`config.mk`:
```
export PLATFORM = asap7
export DESIGN_NAME = muldiv_hilo_unit
export DESIGN_NICKNAME = d
export VERILOG_FILES = /design/src/rtl/muldiv_hilo_unit.sv
export SDC_FILE = /design/constraint.sdc
export NUM_CORES = 1
export LEC_CHECK = 0
export ABC_AREA = 1
export BUFFER_PORTS_ARGS = -buffer_cell BUFx3_ASAP7_75t_R
export CAP_MARGIN = 0
export CORE_MARGIN = 1.2
export CORE_UTILIZATION = 25
export CORNER = TC
export CTS_CLUSTER_SIZE = 40
export DETAILED_ROUTE_END_ITERATION = 16
export SLEW_MARGIN = 10
export SYNTH_ARGS = -nofsm -noshare
export SYNTH_HDL_FRONTEND = slang
export SYNTH_SLANG_ARGS = --single-unit
```
`constraint.sdc`:
```
# times in ps, capacitances in fF
create_clock -name clk -period 550 [get_ports clk]
set_clock_uncertainty 20 [all_clocks]
set_input_delay 27.5 -clock clk [delete_from_list [all_inputs] [get_ports clk]]
set_output_delay 27.5 -clock clk [all_outputs]
set_load 2 [all_outputs]
```
`src/rtl/muldiv_hilo_unit.sv`:
```
// Iterative unsigned MULTU/DIVU unit holding the HI/LO registers.
// One result bit per cycle; HI/LO change only on the commit edge.
module muldiv_hilo_unit #(
  parameter int WIDTH = 32,
  parameter int CNT_W = 6
) (
  input  logic             clk,
  input  logic             rst_n,
  input  logic             start,
  input  logic [3:0]       alu_ctrl,
  input  logic [WIDTH-1:0] src_a,
  input  logic [WIDTH-1:0] src_b,
  output logic             busy,
  output logic             done,
  output logic             stall,
  output logic [WIDTH-1:0] hi,
  output logic [WIDTH-1:0] lo,
  output logic [WIDTH-1:0] mf_result
);

  typedef enum logic [1:0] {IDLE, MUL, DIV, FIN} state_t;

  state_t             state_q;
  logic [CNT_W-1:0]   cnt_q;
  logic [2*WIDTH:0]   prod_q, prod_d;
  logic [WIDTH-1:0]   mcand_q, divisor_q, quo_q, quo_d, hi_q, lo_q;
  logic [WIDTH:0]     rem_q, rem_d, add_sum;
  logic [WIDTH+1:0]   rem_sh, rem_diff;
  logic               busy_q, done_q;
  logic               is_mul, is_div, last_iter;

  assign is_mul    = start && (alu_ctrl == 4'd7);
  assign is_div    = start && (alu_ctrl == 4'd8);
  assign last_iter = (cnt_q == CNT_W'(WIDTH - 1));

  // One shift-add step and one restoring-divide step, evaluated every cycle.
  always_comb begin
    add_sum  = prod_q[2*WIDTH:WIDTH] + (prod_q[0] ? {1'b0, mcand_q} : {(WIDTH+1){1'b0}});
    prod_d   = {1'b0, add_sum, prod_q[WIDTH-1:1]};
    rem_sh   = {rem_q, quo_q[WIDTH-1]};
    rem_diff = rem_sh - {2'b00, divisor_q};
    if (rem_diff[WIDTH+1]) begin
      rem_d = rem_sh[WIDTH:0];
      quo_d = {quo_q[WIDTH-2:0], 1'b0};
    end else begin
      rem_d = rem_diff[WIDTH:0];
      quo_d = {quo_q[WIDTH-2:0], 1'b1};
    end
  end

  always_ff @(posedge clk or negedge rst_n) begin
    if (!rst_n) begin
      state_q   <= IDLE;
      cnt_q     <= '0;
      prod_q    <= '0;
      mcand_q   <= '0;
      divisor_q <= '0;
      quo_q     <= '0;
      rem_q     <= '0;
      hi_q      <= '0;
      lo_q      <= '0;
      busy_q    <= 1'b0;
      done_q    <= 1'b0;
    end else begin
      case (state_q)
        IDLE, FIN: begin
          done_q  <= 1'b0;
          state_q <= IDLE;
          if (is_mul) begin
            mcand_q <= src_a;
            prod_q  <= {{(WIDTH+1){1'b0}}, src_b};
            cnt_q   <= '0;
            busy_q  <= 1'b1;
            state_q <= MUL;
          end else if (is_div) begin
            divisor_q <= src_b;
            quo_q     <= src_a;
            rem_q     <= '0;
            cnt_q     <= '0;
            // Divide by zero resolves immediately without iterating.
            if (src_b == '0) begin
              hi_q    <= src_a;
              lo_q    <= '1;
              done_q  <= 1'b1;
              state_q <= FIN;
            end else begin
              busy_q  <= 1'b1;
              state_q <= DIV;
            end
          end
        end
        MUL: begin
          prod_q <= prod_d;
          cnt_q  <= cnt_q + CNT_W'(1);
          if (last_iter) begin
            hi_q    <= prod_d[2*WIDTH-1:WIDTH];
            lo_q    <= prod_d[WIDTH-1:0];
            busy_q  <= 1'b0;
            done_q  <= 1'b1;
            state_q <= FIN;
          end
        end
        DIV: begin
          rem_q <= rem_d;
          quo_q <= quo_d;
          cnt_q <= cnt_q + CNT_W'(1);
          if (last_iter) begin
            hi_q    <= rem_d[WIDTH-1:0];
            lo_q    <= quo_d;
            busy_q  <= 1'b0;
            done_q  <= 1'b1;
            state_q <= FIN;
          end
        end
        default: state_q <= IDLE;
      endcase
    end
  end

  assign busy  = busy_q;
  assign done  = done_q;
  assign hi    = hi_q;
  assign lo    = lo_q;
  assign stall = busy_q && start && (alu_ctrl >= 4'd7) && (alu_ctrl <= 4'd10);
  assign mf_result = (alu_ctrl == 4'd9)  ? hi_q :
                     (alu_ctrl == 4'd10) ? lo_q : '0;

endmodule

```
`asap7_excerpts/config.mk`:
```
# From asap7/config.mk (excerpt)
# The design's config.mk overrides what is set with ?=.
export DONT_USE_CELLS          = *x1p*_ASAP7* *xp*_ASAP7*
export DONT_USE_CELLS          += SDF* ICG*
export MIN_ROUTING_LAYER       ?= M2
export MIN_CLK_ROUTING_LAYER   ?= M4
export MAX_ROUTING_LAYER       ?= M7
```
`asap7_excerpts/tech.lef`:
```
# From asap7/lef/asap7_tech_1x_201209.lef (excerpt)
LAYER M2
  TYPE ROUTING ;
  DIRECTION HORIZONTAL ;
  WIDTH 0.018 ;
  PITCH 0.045 0.036 ;
END M2
LAYER M3
  TYPE ROUTING ;
  DIRECTION VERTICAL ;
  PITCH 0.036 ;
  WIDTH 0.018 ;
END M3
LAYER M4
  TYPE ROUTING ;
  DIRECTION HORIZONTAL ;
  PITCH 0.048 ;
  WIDTH 0.024 ;
END M4
LAYER M5
  TYPE ROUTING ;
  DIRECTION VERTICAL ;
  PITCH 0.048 ;
  WIDTH 0.024 ;
END M5
LAYER M6
  TYPE ROUTING ;
  DIRECTION HORIZONTAL ;
  PITCH 0.064 ;
  WIDTH 0.032 ;
END M6
LAYER M7
  TYPE ROUTING ;
  DIRECTION VERTICAL ;
  PITCH 0.064 ;
  WIDTH 0.032 ;
  TYPE ROUTING ;
  DIRECTION VERTICAL ;
END M7
# From asap7/lef/asap7sc7p5t_28_R_1x_220121a.lef (excerpt)
SITE asap7sc7p5t
  CLASS CORE ;
  SIZE 0.054 BY 0.270 ;
END asap7sc7p5t
```
`asap7_excerpts/setRC.tcl`:
```
# From asap7/setRC.tcl (excerpt)
# Resistance in kohm and capacitance in fF, per um of wire. Final timing uses extracted values instead.
set_layer_rc -layer M2 -resistance 4.62311E-02 -capacitance 1.84542E-01
set_layer_rc -layer M3 -resistance 3.63251E-02 -capacitance 1.53955E-01
set_layer_rc -layer M4 -resistance 2.03083E-02 -capacitance 1.89434E-01
set_layer_rc -layer M5 -resistance 1.93005E-02 -capacitance 1.71593E-01
set_layer_rc -layer M6 -resistance 1.18619E-02 -capacitance 1.76146E-01
set_layer_rc -layer M7 -resistance 1.25311E-02 -capacitance 1.47030E-01
set_wire_rc -signal -resistance 3.23151E-02 -capacitance 1.73323E-01
set_wire_rc -clock -resistance 5.13971E-02 -capacitance 1.44549E-01
```
`asap7_excerpts/cells.lib`:
```
/* Excerpt of the cell library that the flow read, with its values unchanged. It holds, for a
   selection of cell families, the type with the most instances after synthesis of run 1. Some cells
   of the worst setup path after layout of run 1 are included. Some of that path's arcs have their
   delay table, in full. Further tables are examples, with their first few index points only. All
   files have the units and conditions of the first. Everything else is left out. */
/* asap7/lib/NLDM/asap7sc7p5t_AO_RVT_TT_nldm_211120.lib.gz */
library (asap7sc7p5t_AO_RVT_TT_nldm_211120) {
  delay_model : table_lookup;
  capacitive_load_unit (1,ff);
  leakage_power_unit : "1pW";
  time_unit : "1ps";
  voltage_unit : "1V";
  nom_temperature : 25;
  nom_voltage : 0.7;
  operating_conditions (PVT_0P7V_25C) {
    process : 1;
    temperature : 25;
    voltage : 0.7;
  }
  lu_table_template (delay_template_7x7_x1) {
    variable_1 : input_net_transition;
    variable_2 : total_output_net_capacitance;
  }
  cell (AO21x1_ASAP7_75t_R) {
    area : 0.08748;
    leakage_power () {
      value : 121.333;
    }
    pin (Y) {
      direction : output;
      function : "(A1 * A2) + (B)";
    }
    pin (A1) {
      direction : input;
      capacitance : 0.556025;
      rise_capacitance : 0.556025;
      fall_capacitance : 0.547479;
    }
    pin (A2) {
      direction : input;
      capacitance : 0.57002;
      rise_capacitance : 0.57002;
      fall_capacitance : 0.56961;
    }
    pin (B) {
      direction : input;
      capacitance : 0.570737;
      rise_capacitance : 0.56451;
      fall_capacitance : 0.570737;
    }
  }
  cell (AOI21x1_ASAP7_75t_R) {
    area : 0.11664;
    pin (Y) {
      direction : output;
      function : "(!A1 * !B) + (!A2 * !B)";
      timing () {
        related_pin : "A2";
        timing_sense : negative_unate;
        timing_type : combinational;
        cell_fall (delay_template_7x7_x1) {
          index_1 ("5, 10, 20, 40, 80, 160, 320");
          index_2 ("0.36, 0.72, 1.44, 2.88, 5.76, 11.52, 23.04");
          values ( \
            "6.73673, 7.811, 9.91174, 14.0489, 22.2616, 38.611, 71.2848", \
            "7.90629, 9.02455, 11.1392, 15.2868, 23.5011, 39.8788, 72.515", \
            "9.68339, 10.9649, 13.3614, 17.7008, 25.9404, 42.3269, 74.9015", \
            "12.2613, 13.8808, 16.7794, 21.8327, 30.7354, 47.1422, 79.8268", \
            "15.6422, 17.7701, 21.5903, 27.9274, 38.5339, 56.5924, 89.5696", \
            "19.6547, 22.5813, 27.8031, 36.315, 50.07, 71.9554, 108.557", \
            "24.397, 28.3656, 35.4219, 46.8271, 65.4933, 93.9671, 138.275" \
          );
        }
      }
    }
    pin (A1) {
      direction : input;
      capacitance : 1.11252;
      rise_capacitance : 1.09883;
      fall_capacitance : 1.11252;
    }
    pin (A2) {
      direction : input;
      capacitance : 0.963289;
      rise_capacitance : 0.963289;
      fall_capacitance : 0.962465;
    }
    pin (B) {
      direction : input;
      capacitance : 1.13437;
      rise_capacitance : 1.13437;
      fall_capacitance : 1.1324;
    }
  }
}
/* asap7/lib/NLDM/asap7sc7p5t_INVBUF_RVT_TT_nldm_220122.lib.gz */
library (asap7sc7p5t_INVBUF_RVT_TT_nldm_211120) {
  cell (INVx1_ASAP7_75t_R) {
    area : 0.04374;
    leakage_power () {
      value : 51.1588;
    }
    pin (Y) {
      direction : output;
      function : "!A";
    }
    pin (A) {
      direction : input;
      capacitance : 0.619928;
      rise_capacitance : 0.619928;
      fall_capacitance : 0.619647;
    }
  }
}
/* asap7/lib/NLDM/asap7sc7p5t_OA_RVT_TT_nldm_211120.lib.gz */
library (asap7sc7p5t_OA_RVT_TT_nldm_211120) {
  lu_table_template (delay_template_7x7_x1) {
    variable_1 : input_net_transition;
    variable_2 : total_output_net_capacitance;
  }
  cell (OAI21x1_ASAP7_75t_R) {
    area : 0.11664;
    pin (Y) {
      direction : output;
      function : "(!A1 * !A2) + (!B)";
      timing () {
        related_pin : "A2";
        timing_sense : negative_unate;
        timing_type : combinational;
        cell_rise (delay_template_7x7_x1) {
          index_1 ("5, 10, 20, 40, 80, 160, 320");
          index_2 ("0.72, 1.44, 2.88, 5.76, 11.52, 23.04, 46.08");
          values ( \
            "10.3322, 13.1683, 18.7966, 29.9517, 52.2451, 96.7766, 185.788", \
            "11.6909, 14.5349, 20.1832, 31.3675, 53.6559, 98.1501, 187.188", \
            "14.1583, 17.2087, 22.8561, 34.0502, 56.3046, 100.952, 189.98", \
            "17.7709, 21.4119, 27.9083, 39.3948, 61.8334, 106.403, 195.057", \
            "22.9054, 27.3503, 35.5232, 49.1045, 72.5953, 117.166, 206.036", \
            "29.9966, 36.0839, 46.4939, 63.1631, 91.4179, 138.746, 228.205", \
            "40.5997, 48.6266, 61.9226, 83.4973, 119.041, 175.968, 270.975" \
          );
        }
      }
    }
    pin (A1) {
      direction : input;
      capacitance : 1.1124;
      rise_capacitance : 1.1124;
      fall_capacitance : 1.09705;
    }
    pin (A2) {
      direction : input;
      capacitance : 0.952497;
      rise_capacitance : 0.952497;
      fall_capacitance : 0.952422;
    }
    pin (B) {
      direction : input;
      capacitance : 1.25069;
      rise_capacitance : 1.24855;
      fall_capacitance : 1.25069;
    }
  }
}
/* asap7/lib/NLDM/asap7sc7p5t_SEQ_RVT_TT_nldm_220123.lib */
library (asap7sc7p5t_SEQ_RVT_TT_nldm_220123) {
  power_lut_template (passive_power_template_7x1) {
    variable_1 : input_transition_time;
  }
  cell (DFFASRHQNx1_ASAP7_75t_R) {
    area : 0.37908;
    leakage_power () {
      value : 288.555;
    }
    pin (QN) {
      direction : output;
      function : "IQN";
    }
    pin (CLK) {
      direction : input;
      capacitance : 0.462899;
      rise_capacitance : 0.462899;
      fall_capacitance : 0.461096;
      internal_power () {
        when : "(!D * !RESETN * !SETN * !QN)";
        rise_power (passive_power_template_7x1) {
          index_1 ("5, 10, 20");
          values ( \
            "0.267014, 0.264108, 0.259228" \
          );
        }
      }
    }
    pin (D) {
      direction : input;
      capacitance : 0.561679;
      rise_capacitance : 0.561679;
      fall_capacitance : 0.558755;
    }
    pin (RESETN) {
      direction : input;
      capacitance : 0.73979;
      rise_capacitance : 0.73979;
      fall_capacitance : 0.737324;
    }
    pin (SETN) {
      direction : input;
      capacitance : 1.07945;
      rise_capacitance : 1.07724;
      fall_capacitance : 1.07945;
    }
    ff (IQN,IQNN) {
      clear : "!SETN";
      clocked_on : "CLK";
      next_state : "!D";
      preset : "!RESETN";
    }
  }
}
/* asap7/lib/NLDM/asap7sc7p5t_SIMPLE_RVT_TT_nldm_211120.lib.gz */
library (asap7sc7p5t_SIMPLE_RVT_TT_nldm_211120) {
  cell (NAND2x1_ASAP7_75t_R) {
    area : 0.08748;
    leakage_power () {
      value : 91.2355;
    }
    pin (Y) {
      direction : output;
      function : "(!A) + (!B)";
    }
    pin (A) {
      direction : input;
      capacitance : 0.990183;
      rise_capacitance : 0.990183;
      fall_capacitance : 0.953971;
    }
    pin (B) {
      direction : input;
      capacitance : 0.990331;
      rise_capacitance : 0.988843;
      fall_capacitance : 0.990331;
    }
  }
  cell (NOR2x1_ASAP7_75t_R) {
    area : 0.08748;
    leakage_power () {
      value : 82.0628;
    }
    pin (Y) {
      direction : output;
      function : "(!A * !B)";
    }
    pin (A) {
      direction : input;
      capacitance : 1.00136;
      rise_capacitance : 0.963743;
      fall_capacitance : 1.00136;
    }
    pin (B) {
      direction : input;
      capacitance : 1.01718;
      rise_capacitance : 1.01718;
      fall_capacitance : 1.01471;
    }
  }
}
```
# Word level (Yosys, flattened, before mapping)
# Cells that the tools add are included.
op_classes:
  n_addsub: 3
  n_bitwise: 1
  n_mux: 43
  reduce_logical: 17
  eq_ne: 17
  n_lt_le_gt_ge: 2
op_table:
  columns: ["op", "n"]
  rows:
  - ["two-way mux 32 bit", 15]
  - ["one-hot mux 32 bit (3 select lines)", 2]
  - ["one-hot mux 65 bit (2 select lines)", 1]
  - ["two-way mux 33 bit", 3]
  - ["one-hot mux 33 bit (2 select lines)", 1]
  - ["two-way mux 65 bit", 1]
  - ["one-hot mux 32 bit (2 select lines)", 1]
  - ["subtractor 34 x 32 -> 34 bit", 1]
  - ["adder 33 x 32 -> 33 bit", 1]
  - ["zero test 32 bit", 1]
  - ["== test 4 bit (second input constant)", 3]
  - ["two-way mux 6 bit", 2]
  - ["!= test 2 bit (second input constant)", 6]
  - ["one-hot mux 6 bit (2 select lines)", 1]
  - ["two-way mux 1 bit", 10]
  - ["AND reduction 3 bit", 3]
  - ["adder 6 x 1 -> 6 bit (second input constant)", 1]
  - ["== test 6 x 5 -> 1 bit (second input constant)", 1]
  - ["two-way mux 2 bit", 3]
  - ["!= test 3 bit (second input constant)", 2]
  - ["logical AND 1 bit", 5]
  - ["AND reduction 5 bit", 1]
  - ["== test 2 bit (second input constant)", 2]
  - ["== test 4 x 3 -> 1 bit (second input constant)", 1]
  - ["11 further kinds", 15]
totals:
  ff_bits: 268
  out_inout_bits: 99
  inputBits: 71
  word_cells: 94

# Longest topological paths before layout
# Gate-level depths: netlist of run 1.
logic_depth:
  word_depth: 5
  ltp_mapped: 17
  mapped_depth_nobuf: 15

# Least setup slack after synthesis of run 1
# OpenSTA, ideal clock, no wires.
synth_path:
  path_kind: "register to register"
  from: "register prod_q[0]"
  to: "register prod_q[60]"
  setup_ps: 28.5
  path_buffers: 2
  period_less_slack_ps: 436.8
  setup_slack_ps: 113.2
  t_required_ps: 501.5
  t_arrival_ps: 388.3
  path_stages_with_launch: 16
  path_cell_list: "DFFASRHQNx1 -> BUFx12f -> BUFx4f -> OR3x1 -> OA21x2 -> INVx1 -> FAx1 -> NOR2x1 -> AOI21x1 -> OAI21x1 -> AO21x1 -> INVx2 -> OAI21x1 -> OR2x2 -> NAND2x2 -> OAI21x1"
synth_between:
  elab_chain_cells: 3
synth_lines:
  columns: ["element", "line", "text"]
  rows:
  - ["start, declared", "25", "logic [2*WIDTH:0] prod_q, prod_d;"]
  - ["start signal, assigned", "71", "prod_q <= {{(WIDTH+1){1'b0}}, src_b};"]
  - ["start signal, assigned", "93", "prod_q <= prod_d;"]
  - ["two-way mux 32 bit", "38", "add_sum = prod_q[2*WIDTH:WIDTH] + (prod_q[0] ? {1'b0, mcand_q} : {(WIDTH+1){1'b0}});"]
  - ["adder 33 x 32 -> 33 bit", "38", null]
  - ["one-hot mux 65 bit (2 select lines)", "65", "case (state_q)"]
# Every way passes these cells.
# A chain may end at the register's enable or synchronous reset.

# Final worst setup path of run 1
layout_path:
  from: "register quo_q[31]"
  to: "register hi_q[28] (netlist: hi[28])"
layout_between:
  elab_chain_cells: 4
layout_lines:
  columns: ["element", "line", "text"]
  rows:
  - ["start, declared", "26", "logic [WIDTH-1:0] mcand_q, divisor_q, quo_q, quo_d, hi_q, lo_q;"]
  - ["start signal, assigned", "77", "quo_q <= src_a;"]
  - ["start signal, assigned", "105", "quo_q <= quo_d;"]
  - ["subtractor 34 x 32 -> 34 bit", "41", "rem_diff = rem_sh - {2'b00, divisor_q};"]
  - ["two-way mux 33 bit", "42", "if (rem_diff[WIDTH+1]) begin"]
  - ["two-way mux 32 bit", "107", "if (last_iter) begin"]
  - ["one-hot mux 32 bit (3 select lines)", "65", null]
  - ["end signal, assigned", "82", "hi_q <= src_a;"]
  - ["end signal, assigned", "96", "hi_q <= prod_d[2*WIDTH-1:WIDTH];"]
  - ["end signal, assigned", "108", "hi_q <= rem_d[WIDTH-1:0];"]
  - ["end, declared", "26", null]
# Every way passes these cells. The select of a mux whose other input is x is not followed.

# The excerpt's cells in the synthesized netlist of run 1
synth_cell_usage:
  columns: ["cell", "n", "total_area_um2"]
  rows:
  - ["NOR2x1", 314, 27.469]
  - ["INVx1", 295, 12.903]
  - ["AO21x1", 293, 25.632]
  - ["DFFASRHQNx1", 267, 101.214]
  - ["AOI21x1", 191, 22.278]
  - ["NAND2x1", 177, 15.484]
  - ["OAI21x1", 142, 16.563]
  - ["other types (34)", 600, 65.304]
  - ["all cells", 2279, 286.847]

# Cell delays on the worst setup path of the routed design of run 1
# Extracted parasitics: loads include the wires, and delays are computed at the effective capacitance, not at the whole load.
layout_path_start:
  path_kind: "register to register"
  launch_clk_at_ps: 88.9
layout_path_arcs:
  columns: ["cell", "pins", "edges", "input_wire_delay_ps", "input_slew_ps", "fanout", "output_load_fF", "cell_delay_ps", "out_arrival_ps"]
  rows:
  - ["DFFASRHQNx1", "CLK to QN", "rise to fall", 0.0, 16.2, 5, 5.32, 82.1, 171.1]
  - ["NAND2x1", "A to Y", "fall to rise", 0.3, 55.8, 2, 1.86, 31.3, 202.7]
  - ["INVx1", "A to Y", "rise to fall", 0.2, 33.2, 1, 1.55, 16.7, 219.6]
  - ["FAx1", "CI to CON", "fall to rise", 0.1, 18.6, 4, 4.66, 53.9, 273.6]
  - ["NAND2x1", "A to Y", "rise to fall", 0.3, 104.2, 1, 1.10, 19.6, 293.5]
  - ["AOI21x1", "A2 to Y", "fall to rise", 0.1, 21.4, 3, 3.09, 23.9, 317.5]
  - ["AOI21x1", "A1 to Y", "rise to fall", 0.3, 36.6, 2, 2.33, 21.8, 339.6]
  - ["OAI21x1", "A2 to Y", "fall to rise", 0.5, 25.7, 2, 2.10, 21.0, 361.0]
  - ["AOI21x1", "A2 to Y", "rise to fall", 0.3, 27.6, 3, 3.56, 21.2, 382.5]
  - ["AOI21x1", "A2 to Y", "fall to rise", 0.4, 29.6, 1, 1.19, 18.0, 400.9]
  - ["NOR2x1", "A to Y", "rise to fall", 0.1, 25.7, 14, 19.34, 71.9, 472.9]
  - ["NAND2x1", "B to Y", "fall to rise", 9.9, 151.8, 2, 1.87, 45.0, 527.9]
  - ["AOI21x1", "A1 to Y", "rise to fall", 0.2, 50.6, 1, 1.08, 19.0, 547.1]
  - ["AOI21x1", "A2 to Y", "fall to rise", 0.1, 20.8, 1, 0.64, 13.9, 561.1]
layout_path_end:
  t_arrival_ps: 561.1
  t_required_ps: 597.3
  setup_slack_ps: 36.2

==> run_summary.xml, run 1 <==
<?xml version="1.0" encoding="UTF-8"?>
<metrics>
  <group name="outcome">
    <metric name="run_status" unit="">complete, no violations</metric>
  </group>
  <group name="logic_synthesis">
    <metric name="synth_compound_area_share" unit="%">28.1</metric>
    <metric name="synth.top_cells.by_area" unit="">DFFASRHQNx1_ASAP7_75t_R (35%), NOR2x1_ASAP7_75t_R (9.6%), AO21x1_ASAP7_75t_R (8.9%)</metric>
    <metric name="synth_sequential_area_ratio" unit="%">35.3</metric>
    <metric name="yosys_warnings" unit="">1</metric>
    <metric name="synth_xor_xnor_area_share" unit="%">4.32</metric>
    <metric name="main_combinational_cell_family_by_area_after_synthesis" unit="">compound AO/OA/AOI/OAI gates</metric>
    <metric name="synthSimpleGateAreaFrac" unit="%">24.4</metric>
    <metric name="synth_fa_ha_area_share" unit="%">0.188</metric>
    <metric name="post-synth-top-count-cell" unit="">NOR2x1_ASAP7_75t_R</metric>
    <metric name="postSynth.topFlopCell" unit="">DFFASRHQNx1_ASAP7_75t_R</metric>
    <metric name="netlist_instances" unit="">2279</metric>
    <metric name="netlist_area" unit="µm²">287</metric>
    <metric name="ys_seq_elements" unit="">267</metric>
    <metric name="netlist-cell-type-count" unit="">41</metric>
    <metric name="synth_commonest_cells" unit="">NOR2x1_ASAP7_75t_R (314), INVx1_ASAP7_75t_R (295), AO21x1_ASAP7_75t_R (293)</metric>
    <metric name="syn-mean-instance-area" unit="µm²">0.126</metric>
    <metric name="synth_async_sr_flop_share" unit="%">100</metric>
    <metric name="post-synth-top-area-cell" unit="">DFFASRHQNx1_ASAP7_75t_R</metric>
    <metric name="synth_largest_type_area_fraction" unit="%">35.3</metric>
  </group>
  <group name="finish">
    <metric name="share_of_post_route_cells_with_drive_strength_above_1" unit="%">26.8</metric>
    <metric name="layout.core_utilization" unit="%">30.4</metric>
    <metric name="syn_to_final_growth" unit="%">20.1</metric>
    <metric name="design.final.nets" unit="">3008</metric>
    <metric name="num_antenna_cells" unit="">0</metric>
  </group>
  <group name="floorplanning">
    <metric name="starting_utilization_of_the_core_area" unit="%">25.3</metric>
    <metric name="dieWidth" unit="µm">36.3</metric>
    <metric name="placement_rows" unit="">124</metric>
    <metric name="chipHeight" unit="µm">36.3</metric>
    <metric name="design.core.area" unit="µm²">1130</metric>
    <metric name="die-area" unit="µm²">1320</metric>
    <metric name="io-pin-count" unit="">170</metric>
  </group>
  <group name="power_and_ir_drop">
    <metric name="worst_ir_drop_on_vdd" unit="mV">5.11</metric>
    <metric name="power-per-cell-area" unit="nW/µm²">14600</metric>
    <metric name="p_leak" unit="nW">246</metric>
  </group>
  <group name="timing">
    <metric name="timing.final.crit_share" unit="%">93.4</metric>
    <metric name="rsz_0062_raised_after_global_routing" unit="">false</metric>
    <metric name="fin_tns_setup" unit="ps">0</metric>
    <metric name="tightest_pin_transition" unit="ps">296</metric>
    <metric name="timing.final.setup_violations" unit="">0</metric>
    <metric name="final_critical_path_required_period" unit="ps">514</metric>
    <metric name="finalHoldViolCount" unit="">0</metric>
    <metric name="relSlewSlack" unit="%">7.43</metric>
    <metric name="final_slew_viol_count" unit="">0</metric>
    <metric name="fmax" unit="MHz">1950</metric>
    <metric name="hold_ws" unit="ps">1.24</metric>
  </group>
  <group name="detailed_routing">
    <metric name="drt.antenna.violating_nets" unit="">0</metric>
    <metric name="drt_first_iter_violations" unit="">413</metric>
    <metric name="wl" unit="µm">8350</metric>
    <metric name="drt_pass1_iterations" unit="">4</metric>
    <metric name="route.vias.total" unit="">22900</metric>
    <metric name="detail_route.drc_violations" unit="">0</metric>
    <metric name="post_drt_wl_per_cell" unit="µm">2.57</metric>
    <metric name="viasPerCell" unit="">7.03</metric>
  </group>
  <group name="grt">
    <metric name="grt.overflow.total" unit="">0</metric>
    <metric name="wire_length_of_the_first_global_routing_pass" unit="µm">12100</metric>
    <metric name="grt_start_max_net_pins" unit="">87</metric>
    <metric name="grt_pass1_vias" unit="">19700</metric>
    <metric name="overall_fraction_of_global_route_tracks_in_use" unit="%">7.43</metric>
  </group>
  <group name="placement">
    <metric name="placement.io_buffers" unit="">169</metric>
    <metric name="dp_hpwl" unit="µm">6420</metric>
    <metric name="place_congestion" unit="">0.588</metric>
  </group>
  <group name="cts">
    <metric name="postCtsSetupRepairBufs" unit="">0</metric>
    <metric name="cts.sinks" unit="">267</metric>
    <metric name="clk_transition_reported_paths" unit="ps">17</metric>
    <metric name="ctsHtreeMaxLevel" unit="">1</metric>
    <metric name="clk_latency" unit="ps">92</metric>
    <metric name="tritoncts_clock_tree" unit="">done</metric>
    <metric name="cts-buffers-inserted" unit="">17</metric>
    <metric name="cts_root_buffer" unit="">BUFx8_ASAP7_75t_R</metric>
    <metric name="ctsLongestPathBuffers" unit="">3</metric>
  </group>
  <group name="setup_path">
    <metric name="worst_setup_path_start_kind" unit="">flop</metric>
    <metric name="cp_top_family" unit="">simple AND/OR/NAND/NOR gates</metric>
    <metric name="slowest_delay" unit="ps">82</metric>
    <metric name="critPathMaxFanout" unit="">14</metric>
    <metric name="path_common_cell" unit="">AOI21x1_ASAP7_75t_R</metric>
    <metric name="required" unit="ps">597</metric>
    <metric name="cp_data_arrival_time" unit="ps">561</metric>
    <metric name="cp-end-kind" unit="">flop</metric>
    <metric name="timing.critical_path.cells" unit="">NAND2x1 -&gt; INVx1 -&gt; FAx1 -&gt; NAND2x1 -&gt; AOI21x1 -&gt; AOI21x1 -&gt; OAI21x1 -&gt; AOI21x1 -&gt; AOI21x1 -&gt; NOR2x1 -&gt; NAND2x1 -&gt; AOI21x1 -&gt; AOI21x1</metric>
    <metric name="timing.setup.critical_path_class" unit="">reg2reg</metric>
    <metric name="critical_path.slowest_cell" unit="">DFFASRHQNx1_ASAP7_75t_R</metric>
    <metric name="cp.buffers_inverters" unit="">1</metric>
  </group>
  <group name="hold_path">
    <metric name="hold_path_class" unit="">in2reg</metric>
  </group>
  <group name="flow_run">
    <metric name="maxCapViolCount" unit="">0</metric>
  </group>
</metrics>
## registers in the layout (all words and copies together) (netlist names)
name,cells
prod_q,64
rem_q,33
divisor_q,32
hi,32
lo,32
mcand_q,32
quo_q,32
cnt_q,6
state_q,2
busy,1
done,1
## logic make-up (layout without fill, tap and decap cells)
family | Yosys count | count (layout)
AND/OR/NAND/NOR | 767 | 767
adder cells (fa/ha/maj) | 3 | 3
AO/OA/AOI/OAI | 758 | 758
buffers and inverters | 406 | 806
other | 1 | 267
XOR/XNOR | 77 | 77
flip-flops | 267 | 267
## where the power goes
| part | internal [W] | total (W) | switching [W] |
|---|---|---|---|
| clock network | 0.000248 | 0.000468 | 0.000220 |
| logic | 0.00138 | 0.00331 | 0.00193 |
| registers | 0.000961 | 0.00126 | 0.000295 |
## layer usage
metal	global-route usage (%)	wire length (µm)	vias to the layer above
M1	-	-	8461
M2	18.8	3370	13000
M3	14.8	3990	1325
M4	1.82	866	116
M5	0.655	125	0
M6	0	0	0
M7	0	0	-
## cells in the final DEF, fill, tap and decap left out, drive strengths merged, types with 9 or more instances in the layout
cell       count
AND2          85
AND3          68
AO21         293
AO22          34
AOI21        191
AOI211        15
BUF          496
DFFASRHQN    267
INV          310
NAND2        198
NOR2         326
OA21          71
OAI21        142
OR2            9
OR3           60
TIEHI        267
XNOR2         19
XOR2          58
## worst reg2reg max path: cells and delay by family, from the launching register on
kind | cells | stage delay [ps]
adder cells (fa/ha/maj) | 1 | 54
buffers and inverters | 1 | 17
flip-flops | 1 | 82
AO/OA/AOI/OAI | 7 | 141
AND/OR/NAND/NOR | 4 | 179
## timing repair
action                     4_1_cts  5_1_grt
hold buffers                   266        1
hold endpoints to repair       263        1
setup endpoints to repair        0        0
## cell type report
| class | count | area (µm²) |
|---|---|---|
| Fill cell | 5335 | 787 |
| Multi-Input combinational cell | 1605 | 163 |
| Sequential cell | 267 | 101 |
| Timing Repair Buffer | 470 | 38.4 |
| Inverter | 307 | 13.7 |
| Tie cell | 267 | 11.7 |
| Tap cell | 311 | 9.07 |
| Clock buffer | 26 | 6.47 |
| Clock inverter | 3 | 0.394 |
## final timing paths
kind / from / endpoint / slack, ps / depth (start not counted)
hold reg to reg: prod_q[63]$_DFFE_PN0P_ / prod_q[63]$_DFFE_PN0P_ / 36 / 1
setup reg to reg: quo_q[31]$_DFFE_PN0P_ / hi[28]$_DFFE_PN0P_ / 36 / 13
max in group asynchronous: rst_n / prod_q[17]$_DFFE_PN0P_ / 371 / 7
setup / recovery: quo_q[31]$_DFFE_PN0P_ / hi[28]$_DFFE_PN0P_ / 36 / 13
min in group asynchronous: rst_n / mcand_q[7]$_DFFE_PN0P_ / 11 / 6
hold / removal: src_a[31] / mcand_q[31]$_DFFE_PN0P_ / 1 / 5
## stage by stage
step	cell area [µm²]	std cells	power (W)	setup WS, ps
floorplan	298	2545	0.00400	113
global placement	318	2960	0.00447	41.6
detailed placement	318	2960	0.00448	41.2
CTS	344	3255	0.00503	35.4
global route	344	3256	0.00523	14.9
finish	344	3256	0.00503	36.2
Note: power is estimated with default switching activity, not from simulation.
==> run 2, diff against run 1 <==
==> constraint.sdc (replaced) <==
# times in ps, capacitances in fF
create_clock -name clk -period 540 [get_ports clk]
set_clock_uncertainty 20 [all_clocks]
set_input_delay 27 -clock clk [delete_from_list [all_inputs] [get_ports clk]]
set_output_delay 27 -clock clk [all_outputs]
set_load 2 [all_outputs]
==> run_summary.xml, run 2 (synthesis results as in run 1) <==
<?xml version="1.0" encoding="UTF-8"?>
<metrics>
  <group name="outcome">
    <metric name="run_status" unit="">complete, no violations</metric>
  </group>
  <group name="timing">
    <metric name="finalHoldViolCount" unit="">0</metric>
    <metric name="relSlewSlack" unit="%">18.1</metric>
    <metric name="final_critical_path_required_period" unit="ps">484</metric>
    <metric name="tightest_pin_transition" unit="ps">262</metric>
    <metric name="final_slew_viol_count" unit="">0</metric>
    <metric name="fin_tns_setup" unit="ps">0</metric>
    <metric name="timing.final.crit_share" unit="%">89.6</metric>
    <metric name="rsz_0062_raised_after_global_routing" unit="">false</metric>
    <metric name="fmax" unit="MHz">2070</metric>
    <metric name="timing.final.setup_violations" unit="">0</metric>
    <metric name="hold_ws" unit="ps">1.26</metric>
  </group>
  <group name="grt">
    <metric name="overall_fraction_of_global_route_tracks_in_use" unit="%">7.49</metric>
    <metric name="grt_pass1_vias" unit="">20200</metric>
    <metric name="grt.overflow.total" unit="">0</metric>
    <metric name="grt_start_max_net_pins" unit="">95</metric>
    <metric name="wire_length_of_the_first_global_routing_pass" unit="µm">12200</metric>
  </group>
  <group name="floorplanning">
    <metric name="io-pin-count" unit="">170</metric>
    <metric name="starting_utilization_of_the_core_area" unit="%">25.3</metric>
    <metric name="die-area" unit="µm²">1320</metric>
    <metric name="design.core.area" unit="µm²">1130</metric>
    <metric name="dieWidth" unit="µm">36.3</metric>
    <metric name="chipHeight" unit="µm">36.3</metric>
    <metric name="placement_rows" unit="">124</metric>
  </group>
  <group name="hold_path">
    <metric name="hold_path_class" unit="">in2reg</metric>
    <metric name="timing.hold.worst.start" unit="">src_b[31]</metric>
    <metric name="capture_endpoint_of_the_worst_hold_path" unit="">prod_q[31]$_DFFE_PN0P_</metric>
    <metric name="min_delay_path_depth" unit="">5</metric>
  </group>
  <group name="setup_path">
    <metric name="timing.setup.critical_path_class" unit="">reg2reg</metric>
    <metric name="cp_data_arrival_time" unit="ps">530</metric>
    <metric name="cp-end-kind" unit="">flop</metric>
    <metric name="rrSetupSlack" unit="ps">56</metric>
    <metric name="required" unit="ps">586</metric>
    <metric name="worstRegToRegCells" unit="">14</metric>
    <metric name="critPathMaxFanout" unit="">14</metric>
    <metric name="critical_path.reg2reg.startpoint" unit="">divisor_q[0]$_DFFE_PN0P_</metric>
    <metric name="worst_setup_path_start_kind" unit="">flop</metric>
    <metric name="regToRegEndpoint" unit="">hi[21]$_DFFE_PN0P_</metric>
  </group>
  <group name="cts">
    <metric name="cts_root_buffer" unit="">BUFx8_ASAP7_75t_R</metric>
    <metric name="cts.sinks" unit="">267</metric>
    <metric name="ctsHtreeMaxLevel" unit="">1</metric>
    <metric name="tritoncts_clock_tree" unit="">done</metric>
    <metric name="clk_latency" unit="ps">93</metric>
    <metric name="clk_transition_reported_paths" unit="ps">19</metric>
    <metric name="ctsLongestPathBuffers" unit="">3</metric>
    <metric name="cts-buffers-inserted" unit="">17</metric>
    <metric name="cts-resized-gates" unit="">0</metric>
  </group>
  <group name="power_and_ir_drop">
    <metric name="power.share.combinational" unit="%">66.3</metric>
    <metric name="internal_power" unit="W">0.00264</metric>
    <metric name="sw_ratio" unit="%">48.7</metric>
    <metric name="power.net_switching" unit="W">0.00251</metric>
    <metric name="seq_power_share" unit="%">24.5</metric>
    <metric name="fin_total_pwr" unit="W">0.00515</metric>
    <metric name="power-per-cell-area" unit="nW/µm²">14900</metric>
    <metric name="worst_ir_drop_on_vdd" unit="mV">6.16</metric>
    <metric name="power.clock.fraction" unit="%">9.2</metric>
    <metric name="p_leak" unit="nW">247</metric>
  </group>
  <group name="finish">
    <metric name="largest_register_ffs" unit="">64</metric>
    <metric name="biggestRegsByFlops" unit="">prod_q (64), rem_q (33)</metric>
    <metric name="max_flop_register" unit="">prod_q</metric>
    <metric name="mostFrequentLayoutCell" unit="">NOR2x1_ASAP7_75t_R</metric>
    <metric name="layout.core_utilization" unit="%">30.6</metric>
    <metric name="share_of_post_route_cells_with_drive_strength_above_1" unit="%">27.2</metric>
    <metric name="mostFrequentLayoutCells" unit="">NOR2x1_ASAP7_75t_R (314), INVx1_ASAP7_75t_R (293), AO21x1_ASAP7_75t_R (293)</metric>
    <metric name="design.final.nets" unit="">3022</metric>
    <metric name="num_antenna_cells" unit="">0</metric>
    <metric name="syn_to_final_growth" unit="%">20.6</metric>
  </group>
  <group name="detailed_routing">
    <metric name="wl" unit="µm">8420</metric>
    <metric name="route.vias.total" unit="">23000</metric>
    <metric name="drt_first_iter_violations" unit="">433</metric>
    <metric name="detail_route.drc_violations" unit="">0</metric>
    <metric name="post_drt_wl_per_cell" unit="µm">2.57</metric>
    <metric name="drt_pass1_iterations" unit="">4</metric>
    <metric name="viasPerCell" unit="">7.04</metric>
    <metric name="drt.antenna.violating_nets" unit="">0</metric>
  </group>
  <group name="placement">
    <metric name="place_congestion" unit="">0.593</metric>
    <metric name="dp_hpwl" unit="µm">6460</metric>
    <metric name="placement.io_buffers" unit="">169</metric>
  </group>
  <group name="flow_run">
    <metric name="maxCapViolCount" unit="">0</metric>
  </group>
</metrics>
run 2: final cells by class:
type                       instances  area, µm²
timing repair buffer             484       39.7
tie                              267       11.7
sequential                       267        101
clock buffer                      22       5.98
inverter                         307       13.7
fill                            5335        786
multi-input combinational       1605        163
tap                              311       9.07
clock inverter                     8       1.05
run 2: worst max path at each step:
stage / from / to / slack (ps)
after floorplan: prod_q[0]$_DFFE_PN0P_ / prod_q[60]$_DFFE_PN0P_ / 103
after global placement: divisor_q[0]$_DFFE_PN0P_ / hi[21]$_DFFE_PN0P_ / 73
after detailed placement: divisor_q[0]$_DFFE_PN0P_ / hi[21]$_DFFE_PN0P_ / 68
after CTS: divisor_q[0]$_DFFE_PN0P_ / hi[21]$_DFFE_PN0P_ / 61
after global routing: divisor_q[0]$_DFFE_PN0P_ / hi[21]$_DFFE_PN0P_ / 43
final: divisor_q[0]$_DFFE_PN0P_ / hi[21]$_DFFE_PN0P_ / 56
run 2: metrics by stage:
step,std cells,worst slack [ps],cell area (µm²)
final,3271,55.9,346
after global placement,2966,73.2,319
after detailed placement,2966,68.2,319
after global routing,3271,42.8,346
after CTS,3269,61.3,346
after floorplan,2545,103,298
run 2: repair_timing:
| action | CTS | global route |
|---|---|---|
| hold buffers | 273 | 2 |
| endpoints found under the setup margin | 0 | 0 |
| hold endpoints to repair | 303 | 2 |
| setup buffers | 0 | 0 |
run 2: power by group through the flow:
| stage | Clock [W] | Combinational [W] | Sequential [W] |
|---|---|---|---|
| after floorplan | 0 | 0.00286 | 0.00122 |
| after global placement | 0 | 0.00330 | 0.00127 |
| after detailed placement | 0 | 0.00331 | 0.00127 |
| after CTS | 0.000479 | 0.00341 | 0.00126 |
| after global routing | 0.000496 | 0.00357 | 0.00128 |
| final | 0.000475 | 0.00341 | 0.00126 |
run 2: per-layer routing:
layer	wire [µm]	share of wire, %	GRT usage, %
M4	867	10	1.73
M7	0	0	0
M6	0	0	0
M5	142	1.7	0.782
M3	4050	48	15.1
M2	3360	40	18.7
run 2: worst max-delay path, stage by stage, from the launching register on:
cell	delay, ps
DFFASRHQNx1_ASAP7_75t_R	63
INVx1_ASAP7_75t_R	22
NAND2x1_ASAP7_75t_R	21
INVx1_ASAP7_75t_R	16
FAx1_ASAP7_75t_R	31
NAND2x1_ASAP7_75t_R	16
AOI21x1_ASAP7_75t_R	23
AOI21x1_ASAP7_75t_R	25
OAI21x1_ASAP7_75t_R	21
AOI21x1_ASAP7_75t_R	21
AOI21x1_ASAP7_75t_R	18
NOR2x1_ASAP7_75t_R	70
NAND2x1_ASAP7_75t_R	44
AOI21x1_ASAP7_75t_R	23
AOI21x1_ASAP7_75t_R	16
